--- config.mk ---
export PLATFORM = asap7
export DESIGN_NAME = butterfly_inverse_engine_flat
export DESIGN_NICKNAME = d
export VERILOG_FILES = /design/src/rtl/butterfly_inverse_engine_if.sv /design/src/rtl/butterfly_inverse_engine.sv /design/src/flat_wrapper.sv
export SDC_FILE = /design/constraint.sdc
export NUM_CORES = 1
export LEC_CHECK = 0
export BUFFER_PORTS_ARGS = -buffer_cell BUFx3_ASAP7_75t_R
export CAP_MARGIN = 30
export CORE_AREA = 1 1 11.2 11.4
export CORNER = BC
export DETAILED_ROUTE_END_ITERATION = 8
export DIE_AREA = 0 0 12.2 12.4
export PLACE_DENSITY = 0.49
export SLEW_MARGIN = 10
export SYNTH_ARGS = -nofsm -noshare
export SYNTH_HDL_FRONTEND = slang
export SYNTH_SLANG_ARGS = --single-unit
--- constraint.sdc ---
# times in ps, capacitances in fF
create_clock -name CLOCK_50_I -period 340 [get_ports CLOCK_50_I]
set_input_delay 68 -clock CLOCK_50_I [delete_from_list [all_inputs] [get_ports CLOCK_50_I]]
set_output_delay 68 -clock CLOCK_50_I [all_outputs]
set_load 1 [all_outputs]
--- src/rtl/butterfly_inverse_engine_if.sv ---
// Port bundle for butterfly_inverse_engine: start/done control, the shared RAM
// port-A read address/data, the shared port-B write bus, the checksum and the FSM state.
interface butterfly_inverse_engine_if #(
  parameter int DATA_W = 8,
  parameter int ADDR_W = 9
);
  // Handshake: start is sampled only while idle (state_dbg == 0). busy is high for the
  // whole streaming pass, and done pulses for exactly one cycle once the last write has
  // been issued. Any start seen while busy or done is high is dropped, not queued.
  logic              start;
  logic              busy;
  logic              done;
  logic [ADDR_W-1:0] read_address;
  logic [DATA_W-1:0] read_data_0;
  logic [DATA_W-1:0] read_data_1;
  logic [ADDR_W-1:0] write_address;
  logic [DATA_W-1:0] write_data_0;
  logic [DATA_W-1:0] write_data_1;
  logic              write_enable;
  logic [DATA_W-1:0] checksum;
  logic [1:0]        state_dbg;

  modport master (
    output start, read_data_0, read_data_1,
    input  busy, done, read_address, write_address, write_data_0, write_data_1,
           write_enable, checksum, state_dbg
  );

  modport slave (
    input  start, read_data_0, read_data_1,
    output busy, done, read_address, write_address, write_data_0, write_data_1,
           write_enable, checksum, state_dbg
  );
endinterface

--- src/rtl/butterfly_inverse_engine.sv ---
// Inverse sum/difference butterfly: streams (Y,Z) pairs from two RAMs and writes
// W=(Y+Z)/2 back to RAM0 and X=(Y-Z)/2 back to RAM1 in place, one pair per cycle.
module butterfly_inverse_engine #(
  parameter int DATA_W = 8,
  parameter int ADDR_W = 9,
  parameter int DEPTH  = 512
) (
  input logic                      CLOCK_50_I,
  input logic                      resetn,
  butterfly_inverse_engine_if.slave bus
);
  typedef enum logic [1:0] {
    S_IDLE  = 2'd0,
    S_RUN   = 2'd1,
    S_DRAIN = 2'd2,
    S_DONE  = 2'd3
  } state_t;

  localparam logic [ADDR_W-1:0] LAST_ADDR = ADDR_W'(DEPTH - 1);

  state_t            state;
  state_t            state_next;
  logic [ADDR_W-1:0] read_address_r;
  logic [ADDR_W-1:0] write_address_r;
  logic              write_enable_r;
  logic [DATA_W-1:0] checksum_r;
  logic [DATA_W:0]   sum;
  logic [DATA_W:0]   diff;
  logic              last_read;
  logic              busy_c;
  logic              done_c;
  logic              unused_lsbs;

  assign last_read = (read_address_r == LAST_ADDR);

  always_ff @(posedge CLOCK_50_I) begin
    if (!resetn) state <= S_IDLE;
    else         state <= state_next;
  end

  always_comb begin
    state_next = state;
    busy_c     = 1'b0;
    done_c     = 1'b0;
    case (state)
      S_IDLE:  if (bus.start) state_next = S_RUN;
      S_RUN: begin
        busy_c = 1'b1;
        if (last_read) state_next = S_DRAIN;
      end
      S_DRAIN: begin
        busy_c     = 1'b1;
        state_next = S_DONE;
      end
      S_DONE: begin
        done_c     = 1'b1;
        state_next = S_IDLE;
      end
      default: state_next = S_IDLE;
    endcase
  end

  // The write side trails the read side by exactly one cycle to match the RAM read
  // latency, so port B always writes address k while port A fetches k+1.
  always_ff @(posedge CLOCK_50_I) begin
    if (!resetn) begin
      read_address_r  <= '0;
      write_address_r <= '0;
      write_enable_r  <= 1'b0;
      checksum_r      <= '0;
    end else begin
      write_enable_r <= (state == S_RUN);
      if (write_enable_r) checksum_r <= checksum_r ^ bus.write_data_0 ^ bus.write_data_1;
      case (state)
        S_IDLE: if (bus.start) begin
          read_address_r <= '0;
          checksum_r     <= '0;
        end
        S_RUN: begin
          write_address_r <= read_address_r;
          if (!last_read) read_address_r <= read_address_r + ADDR_W'(1);
        end
        S_DONE:  read_address_r <= '0;
        default: ;
      endcase
    end
  end

  // Zero-extended operands; the borrow of diff lands in the top bit, so dropping the
  // LSB gives a floor halve for both the unsigned sum and the signed difference.
  assign sum         = {1'b0, bus.read_data_0} + {1'b0, bus.read_data_1};
  assign diff        = {1'b0, bus.read_data_0} - {1'b0, bus.read_data_1};
  assign unused_lsbs = sum[0] ^ diff[0];

  assign bus.write_data_0  = sum[DATA_W:1];
  assign bus.write_data_1  = diff[DATA_W:1];
  assign bus.read_address  = read_address_r;
  assign bus.write_address = write_address_r;
  assign bus.write_enable  = write_enable_r;
  assign bus.checksum      = checksum_r;
  assign bus.busy          = busy_c;
  assign bus.done          = done_c;
  assign bus.state_dbg     = state;
endmodule

--- src/flat_wrapper.sv ---
// flat-port wrapper written by rule: the top's interface ports become plain ports
module butterfly_inverse_engine_flat 
#(
  parameter int DATA_W = 8,
  parameter int ADDR_W = 9,
  parameter int DEPTH  = 512
)
  (CLOCK_50_I, resetn, bus_start, bus_read_data_0, bus_read_data_1, bus_busy, bus_done, bus_read_address, bus_write_address, bus_write_data_0, bus_write_data_1, bus_write_enable, bus_checksum, bus_state_dbg);
  butterfly_inverse_engine_if #(.DATA_W(DATA_W), .ADDR_W(ADDR_W)) bus_i ();
  input logic CLOCK_50_I;
  input logic resetn;
  input wire logic [$bits(bus_i.start)-1:0] bus_start;
  input wire logic [$bits(bus_i.read_data_0)-1:0] bus_read_data_0;
  input wire logic [$bits(bus_i.read_data_1)-1:0] bus_read_data_1;
  output wire logic [$bits(bus_i.busy)-1:0] bus_busy;
  output wire logic [$bits(bus_i.done)-1:0] bus_done;
  output wire logic [$bits(bus_i.read_address)-1:0] bus_read_address;
  output wire logic [$bits(bus_i.write_address)-1:0] bus_write_address;
  output wire logic [$bits(bus_i.write_data_0)-1:0] bus_write_data_0;
  output wire logic [$bits(bus_i.write_data_1)-1:0] bus_write_data_1;
  output wire logic [$bits(bus_i.write_enable)-1:0] bus_write_enable;
  output wire logic [$bits(bus_i.checksum)-1:0] bus_checksum;
  output wire logic [$bits(bus_i.state_dbg)-1:0] bus_state_dbg;
  assign bus_i.start = bus_start;
  assign bus_i.read_data_0 = bus_read_data_0;
  assign bus_i.read_data_1 = bus_read_data_1;
  assign bus_busy = bus_i.busy;
  assign bus_done = bus_i.done;
  assign bus_read_address = bus_i.read_address;
  assign bus_write_address = bus_i.write_address;
  assign bus_write_data_0 = bus_i.write_data_0;
  assign bus_write_data_1 = bus_i.write_data_1;
  assign bus_write_enable = bus_i.write_enable;
  assign bus_checksum = bus_i.checksum;
  assign bus_state_dbg = bus_i.state_dbg;
  butterfly_inverse_engine #(.DATA_W(DATA_W), .ADDR_W(ADDR_W), .DEPTH(DEPTH)) u_core (.CLOCK_50_I(CLOCK_50_I), .resetn(resetn), .bus(bus_i));
endmodule
# Word-level counts from Yosys, hierarchy flattened
# Index checks and enable logic that the tools add are counted.
word_totals:
  regBits: 29
  word_cells: 33
  output_inout_bits: 47
  inputBits: 19
classes:
  n_eq_ne: 7
  add_sub_neg: 3
  reduce_logical: 5
  n_bitwise: 2
  muxes: 11
ops:
  columns: ["cell", "count"]
  rows:
  - ["$pmux W9 S3", 1]
  - ["$mux W8", 3]
  - ["$mux W9", 2]
  - ["$xor A8 B8 Y8", 2]
  - ["$add A8 B8 Y9", 1]
  - ["$add A9 B1 Y9 const B", 1]
  - ["$eq A9 B9 Y1 const B", 1]
  - ["$sub A8 B8 Y9", 1]
  - ["$pmux W2 S4", 1]
  - ["$eq A2 B2 Y1 const B", 2]
  - ["$mux W2", 2]
  - ["$ne A2 B2 Y1 const B", 2]
  - ["$reduce_and A3 Y1", 1]
  - ["$reduce_bool A3 Y1", 1]
  - ["$eq A2 B1 Y1 const B", 1]
  - ["$logic_not A2 Y1", 1]
  - ["$mux W1", 2]
  - ["$ne A2 B1 Y1 const B", 1]
  - ["$reduce_and A2 Y1", 1]
  - ["$reduce_or A2 Y1", 1]

# Depth between registers and ports, before layout
# Gate-level depths: netlist of the first run.
logic_depth:
  depth_word: 6
  ltp_mapped: 10
  mapped_depth_nobuf: 10

# Least setup slack after synthesis of the first run
# No wires, ideal clock.
synth_timing:
  kind: "input to output"
  startpoint: "input bus_read_data_1[0]"
  endpoint: "output bus_write_data_1[6]"
  path_stages: 8
  n_path_buf: 0
  setup_slack_ps: 48.5
  t_required_ps: 272.0
  arrival_ps: 223.5
  path_cell_list: "INVx1 OR2x2 FAx1 FAx1 MAJx2 AO21x1 AND2x2 XNOR2x2"
synth_via:
  elab_chain_cells: 1
synth_lines:
  columns: ["element", "line_no", "source"]
  rows:
  - ["from (decl)", "flat_wrapper.sv:14", "input wire logic [$bits(bus_i.read_data_1)-1:0] bus_read_data_1;"]
  - ["$sub A8 B8 Y9", "butterfly_inverse_engine.sv:92", "assign diff = {1'b0, bus.read_data_0} - {1'b0, bus.read_data_1};"]
  - ["to (decl)", "flat_wrapper.sv:20", "output wire logic [$bits(bus_i.write_data_1)-1:0] bus_write_data_1;"]
# Every way passes these cells.

# Worst setup path in the final report of the first run
# Same ends and word-level chain as after synthesis.

==> results of run 1 <==
==> cell type report <==
class / instances / area share (%)
tap: 76 / 5.86
timing repair buffer: 69 / 16.0
sequential: 29 / 22.4
multi-input combinational: 161 / 49.5
inverter: 41 / 4.75
clock buffer: 8 / 1.54
==> power by group <==
group	total, mW	internal, mW	switching [mW]
registers	0.140	0.136	0.00423
logic	0.146	0.0866	0.0595
clock network	0.0738	0.0309	0.0429
==> synth_stat cells, types with 2 or more instances <==
| cell | instances | area (um^2) |
|---|---|---|
| BUFx2 | 16 | 1.17 |
| DFFHQNx1 | 29 | 8.46 |
| OR3x1 | 15 | 1.31 |
| NOR2x1 | 2 | 0.175 |
| MAJx2 | 10 | 1.31 |
| XOR2x2 | 11 | 1.76 |
| OR4x2 | 2 | 0.233 |
| OR4x1 | 2 | 0.204 |
| FAx1 | 3 | 0.612 |
| AND2x2 | 13 | 1.14 |
| OA21x2 | 9 | 0.919 |
| AO21x1 | 16 | 1.40 |
| AO221x1 | 2 | 0.292 |
| NAND2x1 | 7 | 0.612 |
| XNOR2x2 | 16 | 2.57 |
| AO22x1 | 2 | 0.262 |
| AND3x1 | 12 | 1.05 |
| AO32x1 | 3 | 0.350 |
| OR2x2 | 5 | 0.437 |
| OAI21x1 | 10 | 1.17 |
| INVx1 | 41 | 1.79 |
| OA211x2 | 10 | 1.17 |
==> placed cells by master, fill, tap and decap left out, drive strengths merged, types with 2 or more instances in the layout <==
cell and instances:
AO32 3, OA21 9, AND3 12, AND2 14, OR4 4, XNOR2 17, INV 41, NAND2 8
BUF 77, OR3 15, FA 3, AO21 16, AO221 2, OAI21 10, AO22 2, OA211 10
NOR2 2, MAJ 10, XOR2 11, OR2 5, DFFHQN 29
==> worst max-delay path: stages <==
cell	delay, ps
BUFx3	13
INVx1	8
OR2x2	18
FAx1	24
FAx1	26
MAJx2	27
AO21x1	15
AND2x2	17
XNOR2x2	20
BUFx3	12
==> worst max-delay path by stage <==
stage,from,to,slack (ps)
6_report,bus_read_data_1[0],bus_write_data_1[6],22
5_1_grt,bus_read_data_1[0],bus_write_data_1[6],14
4_1_cts,bus_read_data_1[0],bus_write_data_1[6],21
3_5_place_dp,bus_read_data_1[0],bus_write_data_1[6],22
3_3_place_gp,bus_read_data_1[0],bus_write_data_1[6],22
2_1_floorplan,bus_read_data_1[0],bus_write_data_1[6],48
==> per-stage QoR <==
step	power, mW	util (%)	hold WS [ps]	worst slack (ps)
after floorplan	0.248	-	46.5	48.5
after global placement	0.292	35.7	47.7	22.0
after detailed placement	0.292	35.7	48.1	21.6
after CTS	0.364	36.3	48.6	21.3
after global routing	0.372	36.3	50.3	14.1
final	0.360	36.3	48.4	22.4
==> metal layers <==
metal | GRT usage [%] | share of wire (%) | routed length, um
M4 | 1.97 | 6.8 | 43
M7 | 0 | 0 | 0
M6 | 0 | 0 | 0
M5 | 1.96 | 5.9 | 37
M3 | 9.87 | 46 | 290
M2 | 11.0 | 41 | 256
==> kinds of logic after synthesis <==
logic type,share of synthesized area (%)
compound gates,21.8
flops,28.1
fa+ha+maj,6.39
xor+xnor,15.0
buf+inv,9.83
simple gates,19.0
==> flip-flops by register name, indices dropped and copies added (netlist names) <==
signal                    count
u_core.bus.read_address       9
u_core.bus.write_enable       1
u_core.bus.checksum           8
u_core.bus.write_address      9
u_core.bus.state_dbg          2
==> flow_summary.ini, run 1 <==
[timing]
slew_violations = 0
setup_viol = 0
max_freq_mhz = 3150
finalCritPeriodShare_pct = 93.4
final.min_clock_period_ps = 318
slew_headroom_pct = 78.1
final.setup_skew_ps = 2.69
hold_viol_final = 0
worst_pin_slew_ps = 70.2
rsz0062_at_grt = no
finalSetupTns_ps = 0

[floorplan]
die_x_um = 12.2
num_rows = 38
io_pins = 66
initial_core_util_pct = 28.9
die_h_um = 12.4
core_um2 = 104
fp.dieArea_um2 = 151

[worst_setup_path]
critPathMaxFanout = 5
critPathLaunchType = primary input
reg2reg_depth = 7
timing.rr.end = u_core.bus.read_address[6]$_SDFFE_PN0P_
endpoint_kind = output pin
regToRegSetupSlack_ps = 97
cp.arrival_ps = 250
crit_type = in2out
r2r_start = u_core.bus.read_address[0]$_SDFFE_PN0P_
required_ps = 272

[finish]
fin_cells = 384
multi_input_area_um2 = 18.7
fillers = 550
final_cell_area_um2 = 37.8
n_antenna_cell = 0
drive_above_1_share_pct = 51.9
nNetsFinal = 329
areaGrowthSynthToFinish_pct = 25.5
final-seq-area_um2 = 8.46

[yosys]
avgSynthCellArea_um2 = 0.122
ys_seq_elements = 29
yosysSeqAreaShare_pct = 28.1
synthCells = 247
synth_nets = 269
ys.flop_type = DFFHQNx1
yosysUniqueCellTypes = 33
synth.yosys.warnings = 1
synthArstFlopShare_pct = 0
netlist_area_um2 = 30.1

[routing]
drtIter0Drc = 52
dr.pass1.iters = 3
viasPerCell = 5.99
wl_per_cell_um = 1.64
drcViolationCount = 0
vias = 2299
totalWireLength_um = 628
ant_nets = 0

[min_path]
hp-start = u_core.bus.checksum[1]$_SDFF_PN0_
worst_hold_path.num_cells = 2
hold_path_class = reg2reg
hold_end = u_core.bus.checksum[1]$_SDFF_PN0_

[clock_tree]
clock_sinks = 29
cts_tree = built
insertion_delay_ps = 36
cts_hold_buf = 0
cts_resized = 0
clk_pin_slew_ps = 19
numCtsBuffers = 5
cts_root_buf = BUFx2
cts_buffer_depth = 2
htreeDepth = 2
post-cts-setup-buffer-count = 0

[place]
place_congestion = 0.508
placed_cells = 376
dp_hpwl_um = 500
io_buffers = 65
postPlaceCellArea_um2 = 37.2

[global_route]
grt_pass1_vias = 2252
grt_pass1_wl_um = 993
overflow = 0
grt_start_max_net_pins = 20
grt_use_total_pct = 5.06

[pwr]
p_leak_nw = 25.9
ir_drop_mv = 2.11
power_density_nw_per_um2 = 9520

[run_status]
status = completed

[flow_run]
maxCapViolCount = 0
Power figures use the tool's default switching activity.
==> run 2: changes to the inputs <==
--- a/config.mk
+++ b/config.mk
@@ -5,13 +5,14 @@
 export SDC_FILE = /design/constraint.sdc
 export NUM_CORES = 1
 export LEC_CHECK = 0
+export ABC_AREA = 1
 export BUFFER_PORTS_ARGS = -buffer_cell BUFx3_ASAP7_75t_R
 export CAP_MARGIN = 30
-export CORE_AREA = 1 1 11.2 11.4
+export CORE_AREA = 1 1 10 10.2
 export CORNER = BC
 export DETAILED_ROUTE_END_ITERATION = 8
-export DIE_AREA = 0 0 12.2 12.4
-export PLACE_DENSITY = 0.49
+export DIE_AREA = 0 0 11 11.2
+export PLACE_DENSITY = 0.68
 export SLEW_MARGIN = 10
 export SYNTH_ARGS = -nofsm -noshare
 export SYNTH_HDL_FRONTEND = slang
==> run 2 against run 1 <==
  * Worst hold slack better by 1.3 ps
  * Global-route usage rose by 1.4 points
  * Sequential share of layout area down 2.8 points
  * Clock-buffer cell count unchanged
  * Critical path depth fell by 1
  * Highest routed layer unchanged
  * Register-to-register slack improved by 48 ps
  * Non-clock buffer count down 2
  * Combinational power is 35% higher
  * Clock power increased by 100%
  * Largest cell class unchanged
==> flow_summary.ini, run 2 <==
[yosys]
synth.yosys.warnings = 1
synthCells = 294
ys_seq_elements = 29
synth_commonest_cells = INVx1, DFFHQNx1, NAND2x1
synth_top_area_cell = DFFHQNx1
avgSynthCellArea_um2 = 0.119
ys.flop_type = DFFHQNx1
netlist_area_um2 = 34.9
synth_nets = 316
netlist.area_leader.share_pct = 24.2
synth.most_common_cell = INVx1
synthTopCellsByArea = DFFHQNx1, XOR2x2, AOI21x1
synthArstFlopShare_pct = 0
yosysUniqueCellTypes = 33
yosysSeqAreaShare_pct = 24.2

[timing]
hold_slack_ps = 49.7
worst_pin_slew_ps = 69.4
finalSetupTns_ps = 0
setup_slack_ps = 29.0
slew_headroom_pct = 78.3
rsz0062_at_grt = no
max_freq_mhz = 3220
hold_viol_final = 0
final.min_clock_period_ps = 311
setup_viol = 0
finalCritPeriodShare_pct = 91.5
final.setup_skew_ps = 3.07
slew_violations = 0

[floorplan]
die_h_um = 11.2
io_pins = 66
fp.dieArea_um2 = 123
num_rows = 33
core_um2 = 79.9
die_x_um = 11
initial_core_util_pct = 43.7

[worst_setup_path]
cp_num_buf_inv = 3
cp_cell_sequence = BUFx3, INVx1, FAx1, FAx1, NAND2x1, AOI21x1, AOI21x1, XOR2x2, BUFx3
critPathMaxFanout = 3
regToRegSetupSlack_ps = 145
timing.rr.end = u_core.bus.read_address[4]$_SDFFE_PN0P_
reg2reg_depth = 7
cp.depth = 9
slowest_stage = FAx1
r2r_start = u_core.bus.read_address[0]$_SDFFE_PN0P_
required_ps = 272
cp-endpoint = bus_write_data_1[6]
critPathLaunchType = primary input
crit_start = bus_read_data_1[1]
cpLargestDelayFamily = adder cells
cp.arrival_ps = 243
critPathMaxStageDelay_ps = 32
endpoint_kind = output pin
crit_type = in2out

[routing]
viasPerCell = 5.72
vias = 2444
ant_nets = 0
totalWireLength_um = 615
wl_per_cell_um = 1.44
drcViolationCount = 0
dr.pass1.iters = 3
drtIter0Drc = 23

[finish]
layout_common_cells = BUFx3, INVx1, DFFHQNx1
n_antenna_cell = 0
multi_input_area_um2 = 22.9
nNetsFinal = 382
areaGrowthSynthToFinish_pct = 23.8
fin_cells = 427
fillers = 458
final-seq-area_um2 = 8.46
final_common_cell = BUFx3
drive_above_1_share_pct = 44.0

[global_route]
grt_pass1_wl_mm = 1.04
grt_start_max_net_pins = 17
overflow = 0
grt_use_total_pct = 6.43
grt_pass1_vias = 2373

[place]
dp_hpwl_um = 517
placed_cells = 419
place_congestion = 0.552
io_buffers = 65
pre_cts_ws_ps = 28.5

[clock_tree]
cts_buffer_depth = 2
cts_tree = built
clock_sinks = 29
cts_root_buf = BUFx2
numCtsBuffers = 5
cts_hold_buf = 0
post-cts-setup-buffer-count = 0
insertion_delay_ps = 38
htreeDepth = 2
clk_pin_slew_ps = 22
cts_resized = 0

[flow_run]
maxCapViolCount = 0

[run_status]
status = completed

[pwr]
power_density_nw_per_um2 = 11500
p_leak_nw = 28.5
p_total_mw = 0.499
ir_drop_mv = 3.10

[min_path]
hold_path_class = in2reg
[run 2: changes by cell type after synthesis, sizes merged, moves of 7 or more]
cell | before | now
OA21 | 9 | 23
INV | 41 | 60
AOI21 | 0 | 25
OR3 | 15 | 0
OAI21 | 10 | 24
MAJ | 10 | 3
NOR2 | 2 | 24
XOR2 | 11 | 21
XNOR2 | 17 | 5
AO21 | 16 | 6
BUF | 16 | 8
AND3 | 12 | 5
NAND2 | 8 | 28
OA211 | 10 | 1
[run 2: kinds of logic after synthesis]
kind of cell / after synthesis / share of synthesized area (%)
and+or+nand+nor: 85 / 25.3
AOI/OAI and AO/OA: 80 / 25.3
buffers and inverters: 68 / 10.1
DFF: 29 / 24.2
xor gates and xnor gates: 26 / 12.1
adders and majority gates: 6 / 2.88
[run 2: worst min-delay path by stage]
stage | from | end | cells after the start
2_1_floorplan | u_core.bus.checksum[7]$_SDFF_PN0_ | u_core.bus.checksum[7]$_SDFF_PN0_ | 2
3_3_place_gp | u_core.bus.checksum[7]$_SDFF_PN0_ | u_core.bus.checksum[7]$_SDFF_PN0_ | 2
3_5_place_dp | u_core.bus.checksum[7]$_SDFF_PN0_ | u_core.bus.checksum[7]$_SDFF_PN0_ | 2
4_1_cts | resetn | u_core.bus.state_dbg[1]$_SDFFE_PN0P_ | 2
5_1_grt | resetn | u_core.bus.state_dbg[1]$_SDFFE_PN0P_ | 2
6_report | resetn | u_core.bus.state_dbg[1]$_SDFFE_PN0P_ | 2
[run 2: report_power, final]
group          total (mW)  internal [mW]  leakage (nW)  switching [mW]
Clock               0.148         0.0982          1.13          0.0500
Sequential          0.153          0.144          4.75         0.00910
Combinational       0.197          0.100          22.6          0.0968
[run 2: area by class of cell]
cell class,instances,share of cell area [%]
Timing Repair Buffer,67,13.6
Clock buffer,8,2.93
Multi-Input combinational cell,197,53.0
Sequential cell,29,19.6
Tap cell,66,4.45
Inverter,60,6.47
[run 2: worst register-to-register path: stages, from the launching register on]
cell and delay, ps:
DFFHQNx1 53, NOR2x2 19, NAND3x1 22, NOR3x1 27, NAND3x2 22, NOR3x2 26, OAI21x1 17, AOI21x1 8
[run 2: metal layers]
layer	track usage [%]	up-vias	routed length (um)
M1	-	1034	-
M2	13.8	1269	244
M3	12.3	113	284
M4	3.02	28	64
M5	2.23	0	22
M6	0	0	0
M7	0	-	0
[run 2: per-stage QoR]
stage	instance area (um^2)	util, %
2_1_floorplan	34.9	-
3_3_place_gp	42.0	52.6
3_5_place_dp	42.0	52.6
4_1_cts	43.2	54.1
5_1_grt	43.2	54.1
6_report	43.2	54.1
==> run 3: changes to the inputs <==
--- a/config.mk
+++ b/config.mk
@@ -8,11 +8,11 @@
 export ABC_AREA = 1
 export BUFFER_PORTS_ARGS = -buffer_cell BUFx3_ASAP7_75t_R
 export CAP_MARGIN = 30
-export CORE_AREA = 1 1 10 10.2
+export CORE_AREA = 1 1 7.8 13
 export CORNER = BC
 export DETAILED_ROUTE_END_ITERATION = 8
-export DIE_AREA = 0 0 11 11.2
-export PLACE_DENSITY = 0.68
+export DIE_AREA = 0 0 8.8 14
+export PLACE_DENSITY = 0.69
 export SLEW_MARGIN = 10
 export SYNTH_ARGS = -nofsm -noshare
 export SYNTH_HDL_FRONTEND = slang
==> run 3 against run 2 <==
  * Worst hold slack got worse by 1.5 ps
  * Clock-buffer cell count unchanged
  * Global-route usage increased by 0.069 points
  * First-iteration DRC count increased by 78%
  * Via count decreased by 1.9%
  * Final area increased by 0.61%
  * Critical endpoint unchanged
==> flow_summary.ini, run 3 (synthesis gave the netlist of run 2 again) <==
[floorplan]
core_um2 = 80.2
initial_core_util_pct = 43.5
fp.dieArea_um2 = 123
die_x_um = 8.80
die_h_um = 14
num_rows = 44
io_pins = 66

[pwr]
p_leak_nw = 28.1
ir_drop_mv = 2.32
power_density_nw_per_um2 = 10700
p_total_mw = 0.466

[timing]
slew_headroom_pct = 64.0
hold_viol_final = 0
max_freq_mhz = 3080
final.setup_skew_ps = 1.86
rsz0062_at_grt = no
slew_violations = 0
setup_slack_ps = 15.4
worst_pin_slew_ps = 115
finalCritPeriodShare_pct = 95.5
setup_viol = 0
final.min_clock_period_ps = 325
finalSetupTns_ps = 0

[clock_tree]
cts_buffer_depth = 2
clk_pin_slew_ps = 15
post-cts-setup-buffer-count = 0
insertion_delay_ps = 40
htreeDepth = 2
clock_sinks = 29
cts_resized = 0
cts_tree = built
numCtsBuffers = 5
cts_hold_buf = 0
cts_root_buf = BUFx4

[worst_setup_path]
cp_cell_sequence = BUFx3, INVx1, FAx1, FAx1, NAND2x1, AOI21x1, AOI21x1, XOR2x2, BUFx3
crit_start = bus_read_data_1[1]
timing.rr.end = u_core.bus.read_address[7]$_SDFFE_PN0P_
slowest_stage = FAx1
r2r_start = u_core.bus.state_dbg[1]$_SDFFE_PN0P_
regToRegSetupSlack_ps = 118
cp.arrival_ps = 257
critPathMaxStageDelay_ps = 38
cpLargestDelayFamily = adder cells
critPathLaunchType = primary input
critPathMaxFanout = 4
reg2reg_depth = 6
cp-endpoint = bus_write_data_1[6]
crit_type = in2out
cp_num_buf_inv = 3
required_ps = 272
cp.depth = 9
endpoint_kind = output pin

[place]
io_buffers = 65
placed_cells = 440
dp_hpwl_um = 546
place_congestion = 0.517
pre_cts_ws_ps = 14.2
postPlaceCellArea_um2 = 42.5

[min_path]
hold_path_class = in2reg

[routing]
drtIter0Drc = 41
ant_nets = 0
wl_per_cell_um = 1.39
vias = 2398
viasPerCell = 5.35
drcViolationCount = 0
dr.pass1.iters = 3
totalWireLength_um = 622

[flow_run]
maxCapViolCount = 0

[global_route]
grt_pass1_wl_mm = 1.04
grt_use_total_pct = 6.50
grt_pass1_vias = 2454
overflow = 0
grt_start_max_net_pins = 18

[finish]
fin_cells = 448
layout_common_cells = BUFx3, INVx1, DFFHQNx1
final_cell_area_um2 = 43.5
areaGrowthSynthToFinish_pct = 24.6
nNetsFinal = 381
n_antenna_cell = 0
drive_above_1_share_pct = 43.9
final_common_cell = BUFx3

[run_status]
status = completed
run 3: cell types whose count changed in the layout (fill, tap and decap cells not counted), sizes merged:
cell	delta
BUF	-1
run 3: worst register-to-register path: stages, from the launching register on:
cell      delay [ps]
DFFHQNx1          53
INVx2             18
NOR2x1            48
INVx2             41
NOR3x2            35
OAI21x1           16
AOI21x1            8
run 3: cell type report:
type	count	area [um^2]
Inverter	60	2.80
Timing Repair Buffer	66	5.77
Tap cell	88	2.57
Clock buffer	8	0.977
Fill cell	473	36.7
Sequential cell	29	8.46
Multi-Input combinational cell	197	22.9
run 3: power by group:
group          switching (mW)  internal, mW  total [mW]
Combinational          0.0969         0.100       0.197
Sequential            0.00900         0.145       0.154
Clock                  0.0464        0.0689       0.115
run 3: worst min-delay path by stage:
stage / start / endpoint / cells after the start
2_1_floorplan: u_core.bus.checksum[7]$_SDFF_PN0_ / u_core.bus.checksum[7]$_SDFF_PN0_ / 2
3_3_place_gp: u_core.bus.checksum[7]$_SDFF_PN0_ / u_core.bus.checksum[7]$_SDFF_PN0_ / 2
3_5_place_dp: u_core.bus.checksum[7]$_SDFF_PN0_ / u_core.bus.checksum[7]$_SDFF_PN0_ / 2
4_1_cts: resetn / u_core.bus.state_dbg[1]$_SDFFE_PN0P_ / 2
5_1_grt: resetn / u_core.bus.state_dbg[1]$_SDFFE_PN0P_ / 2
6_report: resetn / u_core.bus.state_dbg[1]$_SDFFE_PN0P_ / 2
run 3: metrics by stage:
step                util, %  hold slack, ps
finish                 54.3            48.2
global route           54.3            48.4
CTS                    54.3            47.8
detailed placement     53.0            48.5
global placement       53.0            48.1
floorplan                 -            46.3
run 3: routing by layer:
| layer | vias to the layer above | wire (um) | GRT usage, % |
|---|---|---|---|
| M1 | 1032 | - | - |
| M2 | 1248 | 189 | 10.7 |
| M3 | 87 | 359 | 15.8 |
| M4 | 31 | 51 | 2.68 |
| M5 | 0 | 21 | 1.96 |
| M6 | 0 | 0 | 0 |
| M7 | - | 0 | 0 |
